<file path="src/rtl/alu_4bit_driver.sv">
// alu_4bit_driver: takes valid/ready ALU commands, holds them on the ALU pins for SETTLE_CYCLES, then queues the sampled {flags,result} byte in a FWFT FIFO.
// Defining ALU_DRV_STATS_EN builds the stat_cmds/stat_carry counters; otherwise both outputs are tied to zero.
module alu_4bit_driver #(
  parameter int SETTLE_CYCLES = 2,
  parameter int FIFO_DEPTH    = 4
) (
  input  logic       clk,
  input  logic       rst_n,
  input  logic       cmd_valid,
  output logic       cmd_ready,
  input  logic [3:0] cmd_a,
  input  logic [3:0] cmd_b,
  input  logic [3:0] cmd_sel,
  output logic [7:0] alu_ui,
  output logic [7:0] alu_uio,
  input  logic [7:0] alu_uo,
  output logic       rsp_valid,
  input  logic       rsp_ready,
  output logic [7:0] rsp_data,
  output logic       busy,
  output logic [7:0] stat_cmds,
  output logic [7:0] stat_carry
);
  localparam int AW = $clog2(FIFO_DEPTH);
  localparam int CW = AW + 1;
  localparam logic [3:0]    SETTLE_M1 = 4'(SETTLE_CYCLES - 1);
  localparam logic [CW-1:0] FULL_CNT  = CW'(FIFO_DEPTH);

  typedef enum logic {S_IDLE, S_DRIVE} state_t;

  state_t        r_state, w_state_nxt;
  logic [3:0]    r_cnt;
  logic [7:0]    r_alu_ui, r_alu_uio;
  logic          r_cmd_rdy;
  logic [7:0]    r_mem [FIFO_DEPTH];
  logic [AW-1:0] r_wr_ptr, r_rd_ptr;
  logic [CW-1:0] r_count, w_count_nxt;
  logic          w_accept, w_push, w_pop;

  always_comb begin
    w_state_nxt = r_state;
    w_accept    = 1'b0;
    w_push      = 1'b0;
    case (r_state)
      S_IDLE: begin
        if (cmd_valid && r_cmd_rdy) begin
          w_accept    = 1'b1;
          w_state_nxt = S_DRIVE;
        end
      end
      S_DRIVE: begin
        if (r_cnt == 4'd0) begin
          w_push      = 1'b1;
          w_state_nxt = S_IDLE;
        end
      end
      default: w_state_nxt = S_IDLE;
    endcase
  end

  assign w_pop = (r_count != '0) && rsp_ready;

  always_comb begin
    w_count_nxt = r_count;
    if (w_push && !w_pop) begin
      w_count_nxt = r_count + CW'(1);
    end else if (!w_push && w_pop) begin
      w_count_nxt = r_count - CW'(1);
    end
  end

  // cmd_ready is registered from the next state/occupancy, so it is low during reset
  // and only rises once the FSM is idle with a free FIFO slot.
  always_ff @(posedge clk or negedge rst_n) begin
    if (!rst_n) begin
      r_state   <= S_IDLE;
      r_cnt     <= 4'd0;
      r_alu_ui  <= 8'h00;
      r_alu_uio <= 8'h00;
      r_cmd_rdy <= 1'b0;
      r_wr_ptr  <= '0;
      r_rd_ptr  <= '0;
      r_count   <= '0;
    end else begin
      r_state   <= w_state_nxt;
      r_cmd_rdy <= (w_state_nxt == S_IDLE) && (w_count_nxt != FULL_CNT);
      r_count   <= w_count_nxt;
      if (w_accept) begin
        r_alu_ui  <= {cmd_b, cmd_a};
        r_alu_uio <= {4'h0, cmd_sel};
        r_cnt     <= SETTLE_M1;
      end else if (r_state == S_DRIVE && r_cnt != 4'd0) begin
        r_cnt <= r_cnt - 4'd1;
      end
      if (w_push) r_wr_ptr <= r_wr_ptr + AW'(1);
      if (w_pop)  r_rd_ptr <= r_rd_ptr + AW'(1);
    end
  end

  always_ff @(posedge clk) begin
    if (w_push) r_mem[r_wr_ptr] <= alu_uo;
  end

  assign cmd_ready = r_cmd_rdy;
  assign alu_ui    = r_alu_ui;
  assign alu_uio   = r_alu_uio;
  assign busy      = (r_state == S_DRIVE);
  assign rsp_valid = (r_count != '0);
  assign rsp_data  = rsp_valid ? r_mem[r_rd_ptr] : 8'h00;

`ifdef ALU_DRV_STATS_EN
  logic [7:0] r_stat_cmds, r_stat_carry;

  always_ff @(posedge clk or negedge rst_n) begin
    if (!rst_n) begin
      r_stat_cmds  <= 8'h00;
      r_stat_carry <= 8'h00;
    end else begin
      if (w_accept)              r_stat_cmds  <= r_stat_cmds + 8'd1;
      if (w_push && alu_uo[7])   r_stat_carry <= r_stat_carry + 8'd1;
    end
  end

  assign stat_cmds  = r_stat_cmds;
  assign stat_carry = r_stat_carry;
`else
  assign stat_cmds  = 8'h00;
  assign stat_carry = 8'h00;
`endif

endmodule

</file>
<file path="config.mk">
export PLATFORM = ihp-sg13g2
export DESIGN_NAME = alu_4bit_driver
export DESIGN_NICKNAME = d
export VERILOG_FILES = /design/src/rtl/alu_4bit_driver.sv
export SDC_FILE = /design/constraint.sdc
export NUM_CORES = 1
export LEC_CHECK = 0
export BUFFER_PORTS_ARGS = -buffer_cell sg13g2_buf_2
export CAP_MARGIN = 20
export CELL_PAD_IN_SITES_DETAIL_PLACEMENT = 0
export CELL_PAD_IN_SITES_GLOBAL_PLACEMENT = 1
export CORE_ASPECT_RATIO = 0.9
export CORE_MARGIN = 30
export CORE_UTILIZATION = 48
export DETAILED_ROUTE_END_ITERATION = 7
export PLACE_DENSITY = 0.9
export REMOVE_ABC_BUFFERS = 1
export SYNTH_ARGS = -nofsm -noshare
export SYNTH_HDL_FRONTEND = slang
export SYNTH_SLANG_ARGS = --single-unit
</file>
<file path="constraint.sdc">
create_clock -name clk -period 2.8 [get_ports clk]
set_input_delay 0.14 -clock clk [delete_from_list [all_inputs] [get_ports clk]]
set_output_delay 0.14 -clock clk [all_outputs]
set_load 0.02 [all_outputs]
</file>
Word level (Yosys, flattened, before mapping)
Memories as Yosys holds them, arrays and structs flattened.
Index checks and enable logic that the tools add are counted.
{"block": "totals", "reg_bits": 25, "out_inout_bits": 43, "input_bits": 24, "memories": 1, "ram_bits": 32}
{"memory": "r_mem", "depth": 4, "word_bits": 8, "read_ports": 1, "rd_ports_with_merged_regs": 0, "write_ports": 1, "line": "35", "rtl": "logic [7:0] r_mem [FIFO_DEPTH];"}
{"block": "classes", "n_reduce_logical": 12, "addsub": 5, "n_eq_ne": 1, "bitwise": 2, "mux": 13}
{"op": "2-to-1 mux 4 bit", "n": 2}
{"op": "2-to-1 mux 8 bit", "n": 1}
{"op": "2-to-1 mux 1 bit", "n": 7}
{"op": "logical AND 1 bit", "n": 6}
{"op": "2-to-1 mux 3 bit", "n": 2}
{"op": "adder 2 x 1 -> 2 bit, second input constant", "n": 2}
{"op": "zero test 4 bit", "n": 1}
{"op": "nonzero test 4 bit", "n": 1}
{"op": "subtractor 4 x 1 -> 4 bit, second input constant", "n": 1}
{"op": "adder 3 x 1 -> 3 bit, second input constant", "n": 1}
{"op": "inequality test 3 bit, second input constant", "n": 1}
{"op": "nonzero test 3 bit", "n": 1}
{"op": "subtractor 3 x 1 -> 3 bit, second input constant", "n": 1}
{"op": "zero test 1 bit", "n": 2}
{"op": "inverter 1 bit", "n": 2}
{"op": "case mux 1 bit (2 select lines)", "n": 1}
{"op": "nonzero test 2 bit", "n": 1}

Depth between registers and ports, before layout
Gate-level depths: netlist of the first run.
{"block": "depth", "depth_word": 9, "depth_mapped": 5, "depth_no_buf": 4}

Worst setup path before layout of the first run
No wires, ideal clock.
{"block": "synth_timing", "kind": "register to register", "from": "reg r_state, in the netlist busy", "to": "mem r_mem[3][0]", "arrival_ps": 953, "setup_ps": 122, "path_stages_with_launch": 4, "period_less_slack_ps": 1074, "slack_ps": 1726, "path_cell_list": "dfrbpq_1 -> nand4_1 -> nor2_2 -> mux2_1"}
{"block": "synth_via", "elab_chain_len": 3}
{"item": "start, declared", "line": "31", "rtl": "state_t r_state, w_state_nxt;"}
{"item": "start signal, assigned", "line": "85", "rtl": "r_state <= w_state_nxt;"}
{"item": "2-to-1 mux 1 bit", "line": "44", "rtl": "case (r_state)"}
{"item": "2-to-1 mux 1 bit", "line": "101", "rtl": "if (w_push) r_mem[r_wr_ptr] <= alu_uo;"}
{"item": "2-to-1 mux 1 bit (not written as such)", "line": "101"}
{"item": "end, declared", "line": "35"}
Every way passes these cells.

Worst setup path after layout of the first run
{"block": "layout_timing", "from": "reg r_rd_ptr[0]", "to": "out rsp_data[0]"}
{"block": "layout_via", "elab_chain_len": 2}
{"item": "start, declared", "line": "36", "rtl": "logic [AW-1:0] r_wr_ptr, r_rd_ptr;"}
{"item": "start signal, assigned", "line": "96", "rtl": "if (w_pop) r_rd_ptr <= r_rd_ptr + AW'(1);"}
{"item": "memory (4 x 8 bit)"}
{"item": "2-to-1 mux 8 bit", "line": "109", "rtl": "assign rsp_data = rsp_valid ? r_mem[r_rd_ptr] : 8'h00;"}
{"item": "end, declared", "line": "19", "rtl": "output logic [7:0] rsp_data,"}
Every way passes these cells.

==> results.ini, run 1 <==
[logic_synthesis]
synthMuxAreaShare_pct=23.3
ys_seq_area_share_pct=57.8
synth_area_mm2=0.00483
synth-xor-area-share_pct=1.80
synth-seq-cells=57
synth.distinct_cells=34
synth_comb_area_leader=multiplexers
synthCells=206
synthFlopType=dfrbpq_1
synth-simple-area-share_pct=10.1
ys.warnings.count=1
synth_compound_area_share_pct=1.80
syn_avg_cell_area_um2=23.4

[routing]
drt_iter0_drc=93
drcViolationCount=0
route.metal3.wl_mm=3.55
wl_per_cell_um=28.0
ant_nets=0
drt-total-wl_mm=8.98
wl_metal4_um=23
wl_metal2_mm=5.40
avgViaCountPerCell=5.36
first_pass_iters=4
vias=1721

[grt]
grt_use_metal2_pct=12.9
grt_max_degree=17
grt_use_metal4_pct=0
grtUsageTotal_pct=4.87
grt_busiest_layer=Metal2
grt_use_metal3_pct=7.24
grt_pass1_wl_mm=13.4
grt_pass1_vias=1903
overflow=0
grt_antenna_before_repair=0

[final_layout]
nFillCells=480
layout_common_cells=57 x dfrbpq_1, 46 x buf_2, 44 x mux2_1
seq_area_mm2=0.00279
drive_above_1_share_pct=22.4
antenna_cells=0
nNetsFinal=340
layout_commonest_cell=dfrbpq_1
fin_util_pct=61.5
area_growth_syn_to_layout_pct=26.5
multi_input_area_mm2=0.00179

[clock_network]
h-tree-depth=4
clk_pin_slew_ns=0.03
clock_sinks=57
cts_tree=built
cts_buffers=17
clock-root-buffer=buf_4
clk_latency_ns=0.33
cts_buffer_depth=2

[worst_setup_path]
cp-end-kind=output pin
slowest_stage=dfrbpq_1
worstSetupPathType=reg -> out
critPathMaxStageDelay_ns=0.30
arrival_ns=1.37
critical_path.max_fanout=6
critPathRequiredTime_ns=2.66
start_kind=flop
path_cells=buf_1 > mux4_1 > and2_1 > buf_2

[die]
start_util_pct=48.6
rows=25
io-pin-count=67
die_x_um=166
die_area_mm2=0.0257
fp.coreArea_mm2=0.00993
die_h_um=155
n_tap_cell=0

[sta]
finalHoldViolations=0
period_minus_slack_ns=1.51
tightest_slew_ns=0.505
period_share_pct=54.0
tns_ns=0
rsz0062_at_grt=no
max_clock_freq_mhz=662
finClkSkew_ns=0.00387
max_slew_margin_pct=79.9
drv_slew=0
drv_fanout=1
finalSetupViolations=0

[min_path]
hold_class=in -> reg

[outcome]
run_status=finished, violations left
violations=fanout limit

[power]
vdd_drop_max_mv=7.31
power.density_mw_per_mm2=567
leakagePower_nw=284

[flow_run]
maxCapViolations=0

[placed_design]
place_congestion=0.507
port_buffers=46
hpwl_mm=6.83

## final timing paths
kind,startpoint,endpoint,slack (ns),depth (start not counted)
max,r_rd_ptr[0]$_DFFE_PN0P_,rsp_data[0],1.29,4
min,alu_uo[1],r_mem[0][1]$_DFFE_PP_,0.03,2
max reg2reg,r_cnt[2]$_DFFE_PN0P_,r_mem[0][6]$_DFFE_PP_,1.39,4
min reg2reg,alu_ui[3]$_DFFE_PN0P_,alu_ui[3]$_DFFE_PN0P_,0.31,1
max in group asynchronous,rst_n,r_count[1]$_DFF_PN0_,2.27,3
min in group asynchronous,rst_n,alu_ui[0]$_DFFE_PN0P_,0.05,1
## cell usage after synthesis, types with 2 or more instances
cell	number	area [um2]
o21ai_1	3	27.2
nand3_1	2	18.1
nand2_1	6	43.5
and2_1	9	81.6
a221oi_1	2	29.0
nor4_1	5	54.4
mux4_1	8	305
buf_1	25	181
nor2_2	4	43.5
nand2b_1	2	18.1
and3_1	2	25.4
xnor2_1	6	87.1
or3_1	2	25.4
a21oi_1	2	18.1
nor2_1	4	29.0
nor3_1	2	18.1
nand3b_1	2	25.4
inv_1	4	21.8
dfrbpq_1	57	2790
mux2_1	44	798
buf_2	2	18.1
## metal layers
metal	up-vias	part of all wire, %
Metal5	-	0.089
Metal4	2	0.26
Metal3	18	39
Metal2	762	60
Metal1	939	-
## layout make-up
cell class              count  area share [%]
flip-flops and latches     57            45.7
repair buffers             69            11.5
clock inverters             7           0.624
tie cells                  52            6.18
clock buffers              17            6.41
inverters                   4           0.356
multi-input cells         115            29.2
## through the flow
step	setup slack, ns	std cells	area [um2]	power (mW)	hold slack [ns]
finish	1.29	321	6110	3.46	0.0290
floorplan	1.59	228	4980	2.46	0.237
CTS	1.26	317	6050	3.50	0.00223
global placement	1.44	284	5470	2.78	0.309
global route	1.21	321	6110	3.63	0.00154
detailed placement	1.39	284	5470	2.80	0.309
## state kept, by name (all words and copies together), names as in the netlist
| name | count |
|---|---|
| r_mem | 32 |
| alu_ui | 8 |
| alu_uio | 4 |
| r_cnt | 4 |
| r_count | 3 |
| r_rd_ptr | 2 |
| r_wr_ptr | 2 |
| busy | 1 |
| cmd_ready | 1 |
## power breakdown
part	switching [mW]	total, mW	internal (mW)
logic	0.438	0.998	0.560
registers	0.160	1.79	1.63
clock network	0.242	0.679	0.437
## cells by family after synthesis
group	Yosys count
AOI/OAI and AO/OA	8
xor gates and xnor gates	6
and+or+nand+nor	48
muxes	53
DFF	57
buffers and inverters	32
other	2
## timing repair
item / in CTS / in global routing
endpoints found under the hold margin: 9 / 4
resized for setup: 0 / 0
setup buffers: 0 / 0
hold buffers: 9 / 4
## critical path, delay by kind of cell, from the launching register on
family	cells	cell delay [ns]
flops	1	0.30
simple gates	1	0.08
buf+inv	2	0.37
mux	1	0.29
Note: power is estimated with default switching activity, not from simulation.
==> inputs of run 2 (changes only) <==
Settings changed: CORE_UTILIZATION 48 to 40, PLACE_DENSITY 0.9 to 0.8.
Clock period 2.8 ns to 1.28 ns, I/O delays scaled along.
==> results.ini, run 2 (same netlist as run 1, synthesis figures left out) <==
[outcome]
run_status=finished, violations left
violations=fanout limit

[die]
die_x_um=176  ; +6.1%
die_area_mm2=0.0289  ; +12%
fp.coreArea_mm2=0.0118  ; +18%
die_h_um=164  ; +5.9%
rows=27  ; +8.0%
n_tap_cell=0  ; unchanged
io-pin-count=67  ; unchanged
start_util_pct=41.1  ; -7.5 points

[clock_network]
clock-root-buffer=buf_4
h-tree-depth=4  ; unchanged
clock_sinks=57  ; unchanged
clk_latency_ns=0.33  ; about the same
cts_tree=built
cts_buffers=17  ; unchanged
cts_buffer_depth=2  ; unchanged
clk_pin_slew_ns=0.03  ; about the same

[worst_setup_path]
cp_common_cell=buf_2
arrival_ns=1.10  ; -0.27 ns
start_kind=flop
worstSetupPathType=reg -> out
slowest_stage=mux4_1
path_cells=buf_2 > mux4_1 > and2_1 > buf_2
cp-end-kind=output pin
critPathMaxStageDelay_ns=0.26  ; -0.04 ns
critPathRequiredTime_ns=1.22  ; -1.44 ns
critical_path.max_fanout=6  ; unchanged

[routing]
wl_metal4_um=33  ; +43%
vias=1803  ; +4.8%
ant_nets=0  ; unchanged
drt-total-wl_mm=9.47  ; +5.4%
avgViaCountPerCell=5.33  ; -0.50%
wl_metal2_mm=5.78  ; +7.0%
route.metal3.wl_mm=3.66  ; +3.1%
drt_iter0_drc=85  ; -8.6%
wl_per_cell_um=28.0  ; +0.12%
first_pass_iters=4  ; unchanged
drcViolationCount=0  ; unchanged

[final_layout]
area_growth_syn_to_layout_pct=31.1
regMostFlops=r_mem
nFillCells=612  ; +28%
layout_commonest_cell=dfrbpq_1
antenna_cells=0  ; unchanged
largest_reg_flops=32  ; unchanged
drive_above_1_share_pct=24.3  ; +1.8 points
nNetsFinal=357  ; +5.0%
layout_common_cells=56 x dfrbpq_1, 54 x buf_2, 44 x mux2_1

[flow_run]
maxCapViolations=0  ; unchanged

[power]
power.density_mw_per_mm2=1210  ; +110%
vdd_drop_max_mv=10.3  ; +40%
leakagePower_nw=387  ; +36%
p_total_mw=7.67  ; +120%

[grt]
overflow=0  ; unchanged
grt_max_degree=17  ; unchanged
grtUsageTotal_pct=4.69  ; -0.18 points
grt_pass1_vias=2006  ; +5.4%
grt_pass1_wl_mm=14.4  ; +7.2%
grt_antenna_before_repair=0  ; unchanged

[sta]
period_share_pct=91.2
period_minus_slack_ns=1.17
tightest_slew_ns=0.313  ; -0.192 ns
drv_fanout=1  ; unchanged
drv_slew=0  ; unchanged
finClkSkew_ns=0.00488  ; +0.00102 ns
worst_slack_ns=0.112  ; -1.18 ns
finalHoldViolations=0  ; unchanged
finalSetupViolations=0  ; unchanged
max_slew_margin_pct=87.5  ; +7.6 points
max_clock_freq_mhz=856
tns_ns=0  ; unchanged
rsz0062_at_grt=no

[placed_design]
hpwl_mm=7.09  ; +3.8%
place_congestion=0.504  ; -0.73%
dp_slack_ns=0.117  ; -1.27 ns
port_buffers=46  ; unchanged

[min_path]
hold_class=in -> reg

==> run 2: cell types whose count changed in the layout (fill, tap and decap cells not counted), sizes merged <==
cell         before  now
buf              73   81
dlygate4sd3      13   22
==> run 2: path summary, 6_finish.rpt <==
kind,start,endpoint,slack (ns),cells after the start
max reg2reg,r_cnt[2]$_DFFE_PN0P_,r_count[1]$_DFF_PN0_,0.12,4
min,cmd_valid,r_cnt[2]$_DFFE_PN0P_,0.07,3
max in group asynchronous,rst_n,alu_uio[3]$_DFFE_PN0P_,0.65,3
min in group asynchronous,rst_n,alu_ui[2]$_DFFE_PN0P_,0.32,2
min reg2reg,r_mem[3][1]$_DFFE_PP_,r_mem[3][1]$_DFFE_PP_,0.32,1
max,r_rd_ptr[0]$_DFFE_PN0P_,rsp_data[4],0.11,4
==> run 2: final cells by class <==
cell class                 count  area [um2]  area share, %
clock buffer                  17         392           6.19
clock inverter                 7        38.1          0.602
inverter                       4        21.8          0.344
multi-input combinational    115        1790           28.2
sequential                    57        2790           44.1
tie                           52         377           5.96
timing repair buffer          86         922           14.6
==> run 2: report_power, final <==
group	total [mW]	switching (mW)	internal (mW)
Combinational	2.29	1.01	1.28
Clock	1.48	0.522	0.956
Sequential	3.90	0.340	3.56
Total	7.67	1.87	5.80
==> run 2: routing by layer <==
metal / GRT usage [%] / part of all wire (%) / up-vias
Metal5: 0 / 0 / -
Metal4: 0 / 0.35 / 0
Metal3: 6.57 / 39 / 12
Metal2: 13.0 / 61 / 817
Metal1: - / - / 974
==> run 2: timing repair <==
action	4_1_cts	5_1_grt
endpoints found under the hold margin	50	0
setup endpoints to repair	3	9
hold buffers	22	0
gates resized for setup	1	3
setup buffers	0	2
pin swaps	0	2
==> run 2: worst max-delay path, delay by kind of cell, from the launching register on <==
family | cells | cell delay (ns)
and+or+nand+nor | 1 | 0.09
muxes | 1 | 0.26
buffers and inverters | 2 | 0.26
DFF | 1 | 0.18
==> run 2: through the flow <==
stage | area [um2] | cells | hold slack (ns) | util, %
5_1_grt | 6330 | 338 | 0.0752 | 53.9
3_3_place_gp | 5520 | 290 | 0.257 | 47.0
6_report | 6330 | 338 | 0.0682 | 53.9
2_1_floorplan | 4980 | 228 | 0.161 | -
4_1_cts | 6310 | 336 | 0.0628 | 53.7
3_5_place_dp | 5520 | 290 | 0.257 | 47.0
==> inputs of run 3 (changes only) <==
Settings changed: CORE_UTILIZATION 40 to 45, PLACE_DENSITY 0.8 to 0.85.
Clock period 1.28 ns to 1.16 ns, I/O delays scaled along.
==> results.ini, run 3 (same netlist as run 1, synthesis figures left out) <==
[sta]
max_clock_freq_mhz=908
finalSetupViolations=0  ; unchanged
period_share_pct=95.0
rsz0062_at_grt=yes
max_slew_margin_pct=90.1  ; +2.6 points
finClkSkew_ns=0.00367  ; -0.00121 ns
tightest_slew_ns=0.247  ; -0.0657 ns
hold_ws_ns=0.0333  ; -0.0349 ns
finalHoldViolations=0  ; unchanged
drv_fanout=1  ; unchanged
period_minus_slack_ns=1.10
drv_slew=0  ; unchanged

[clock_network]
cts_tree=built
cts_buffers=17  ; unchanged
clock-root-buffer=buf_4
clk_pin_slew_ns=0.03  ; about the same
cts_buffer_depth=2  ; unchanged
h-tree-depth=4  ; unchanged
clk_latency_ns=0.33  ; about the same
clock_sinks=57  ; unchanged

[final_layout]
nFillCells=510  ; -17%
largest_reg_flops=32  ; unchanged
layout_common_cells=51 x dfrbpq_1, 47 x buf_2, 44 x mux2_1
area_growth_syn_to_layout_pct=33.5
regMostFlops=r_mem
nNetsFinal=360  ; +0.84%
drive_above_1_share_pct=25.8  ; +1.5 points
antenna_cells=0  ; unchanged
layout_commonest_cell=dfrbpq_1

[worst_setup_path]
critPathMaxStageDelay_ns=0.23  ; -0.03 ns
arrival_ns=1.04  ; -0.06 ns
cp-end-kind=output pin
start_kind=flop
critPathRequiredTime_ns=1.10  ; -0.12 ns
cp_top_family=multiplexers
slowest_stage=mux4_1
path_buf_inv=2  ; unchanged
worstSetupPathType=reg -> out
critical_path.max_fanout=7  ; +1
path_cells=buf_8 > mux4_1 > and2_1 > buf_2

[outcome]
violations=fanout limit
run_status=finished, violations left

[flow_run]
maxCapViolations=0  ; unchanged

[die]
die_x_um=169  ; -3.8%
die_h_um=158  ; -3.6%
n_tap_cell=0  ; unchanged
fp.coreArea_mm2=0.0103  ; -12%
io-pin-count=67  ; unchanged
start_util_pct=46.9  ; +5.8 points
rows=25  ; -7.4%
die_area_mm2=0.0268  ; -7.3%

[grt]
grt_max_degree=17  ; unchanged
grt_antenna_before_repair=0  ; unchanged
overflow=0  ; unchanged
grt_pass1_wl_mm=14.2  ; -1.7%
grt_pass1_vias=2019  ; +0.65%
grtUsageTotal_pct=5.02  ; +0.33 points

[routing]
avgViaCountPerCell=5.33  ; about the same
wl_per_cell_um=27.7  ; -0.96%
drt_iter0_drc=103  ; +21%
vias=1819  ; +0.89%
ant_nets=0  ; unchanged
first_pass_iters=4  ; unchanged
drcViolationCount=0  ; unchanged
drt-total-wl_mm=9.46  ; about the same

[min_path]
hold_class=in -> reg

[power]
vdd_drop_max_mv=5.72  ; -44%
p_total_mw=8.58  ; +12%
leakagePower_nw=288  ; -26%
power.density_mw_per_mm2=1330  ; +10%

[placed_design]
port_buffers=46  ; unchanged
hpwl_mm=6.98  ; -1.6%
place_congestion=0.519  ; +3.0%

-- run 3: repair_timing --
action	4_1_cts	5_1_grt
hold endpoints to repair	52	0
resized for setup	5	10
endpoints found under the setup margin	9	27
hold buffers	22	0
pin swaps	1	2
setup buffers	1	1
-- run 3: routing by layer --
layer | global-route usage [%] | share of wire, % | routed length [um] | up-vias
Metal5 | 0 | 0 | 0 | -
Metal1 | - | - | - | 978
Metal4 | 0 | 1.6 | 150 | 0
Metal3 | 7.35 | 41 | 3840 | 34
Metal2 | 13.5 | 58 | 5470 | 807
-- run 3: worst paths after layout --
check / startpoint / endpoint / slack (ns) / cells past startpoint
setup reg to reg: r_cnt[3]$_DFFE_PN0P_ / r_mem[1][1]$_DFFE_PP_ / 0.07 / 5
setup / recovery: r_rd_ptr[0]$_DFFE_PN0P_ / rsp_data[1] / 0.06 / 4
hold reg to reg: r_count[0]$_DFF_PN0_ / r_count[0]$_DFF_PN0_ / 0.31 / 1
min in group asynchronous: rst_n / alu_uio[1]$_DFFE_PN0P_ / 0.33 / 2
max in group asynchronous: rst_n / busy$_DFF_PN0_ / 0.53 / 3
hold / removal: cmd_valid / busy$_DFF_PN0_ / 0.03 / 3
-- run 3: metrics by stage --
step / setup TNS [ns] / worst slack, ns / util [%] / area [um2] / std cells
2_1_floorplan: -0.511 / -0.0480 / - / 4980 / 228
3_3_place_gp: 0 / 0.0722 / 54.1 / 5570 / 293
3_5_place_dp: 0 / 0.0316 / 54.1 / 5570 / 293
4_1_cts: 0 / 0.00191 / 62.1 / 6400 / 340
5_1_grt: -0.00114 / -0.00114 / 62.6 / 6450 / 341
6_report: 0 / 0.0586 / 62.6 / 6450 / 341
-- run 3: layout make-up --
| type | instances | area, um2 | area share, % |
|---|---|---|---|
| multi-input cells | 115 | 1800 | 27.9 |
| repair buffers | 89 | 1020 | 15.8 |
| inverters | 4 | 21.8 | 0.338 |
| flip-flops and latches | 57 | 2800 | 43.5 |
| clock buffers | 17 | 392 | 6.08 |
| clock inverters | 7 | 38.1 | 0.591 |
| tie cells | 52 | 377 | 5.85 |
-- run 3: power by group --
group | internal [mW] | switching, mW
clock | 1.05 | 0.572
combinational | 1.51 | 1.12
sequential | 3.94 | 0.384
total | 6.50 | 2.08
-- run 3: worst register-to-register path: stages (launching register included) --
cell	delay, ns
dfrbpq_1	0.23
nor2_2	0.10
nand4_1	0.24
nor2_2	0.13
buf_8	0.11
mux2_1	0.16
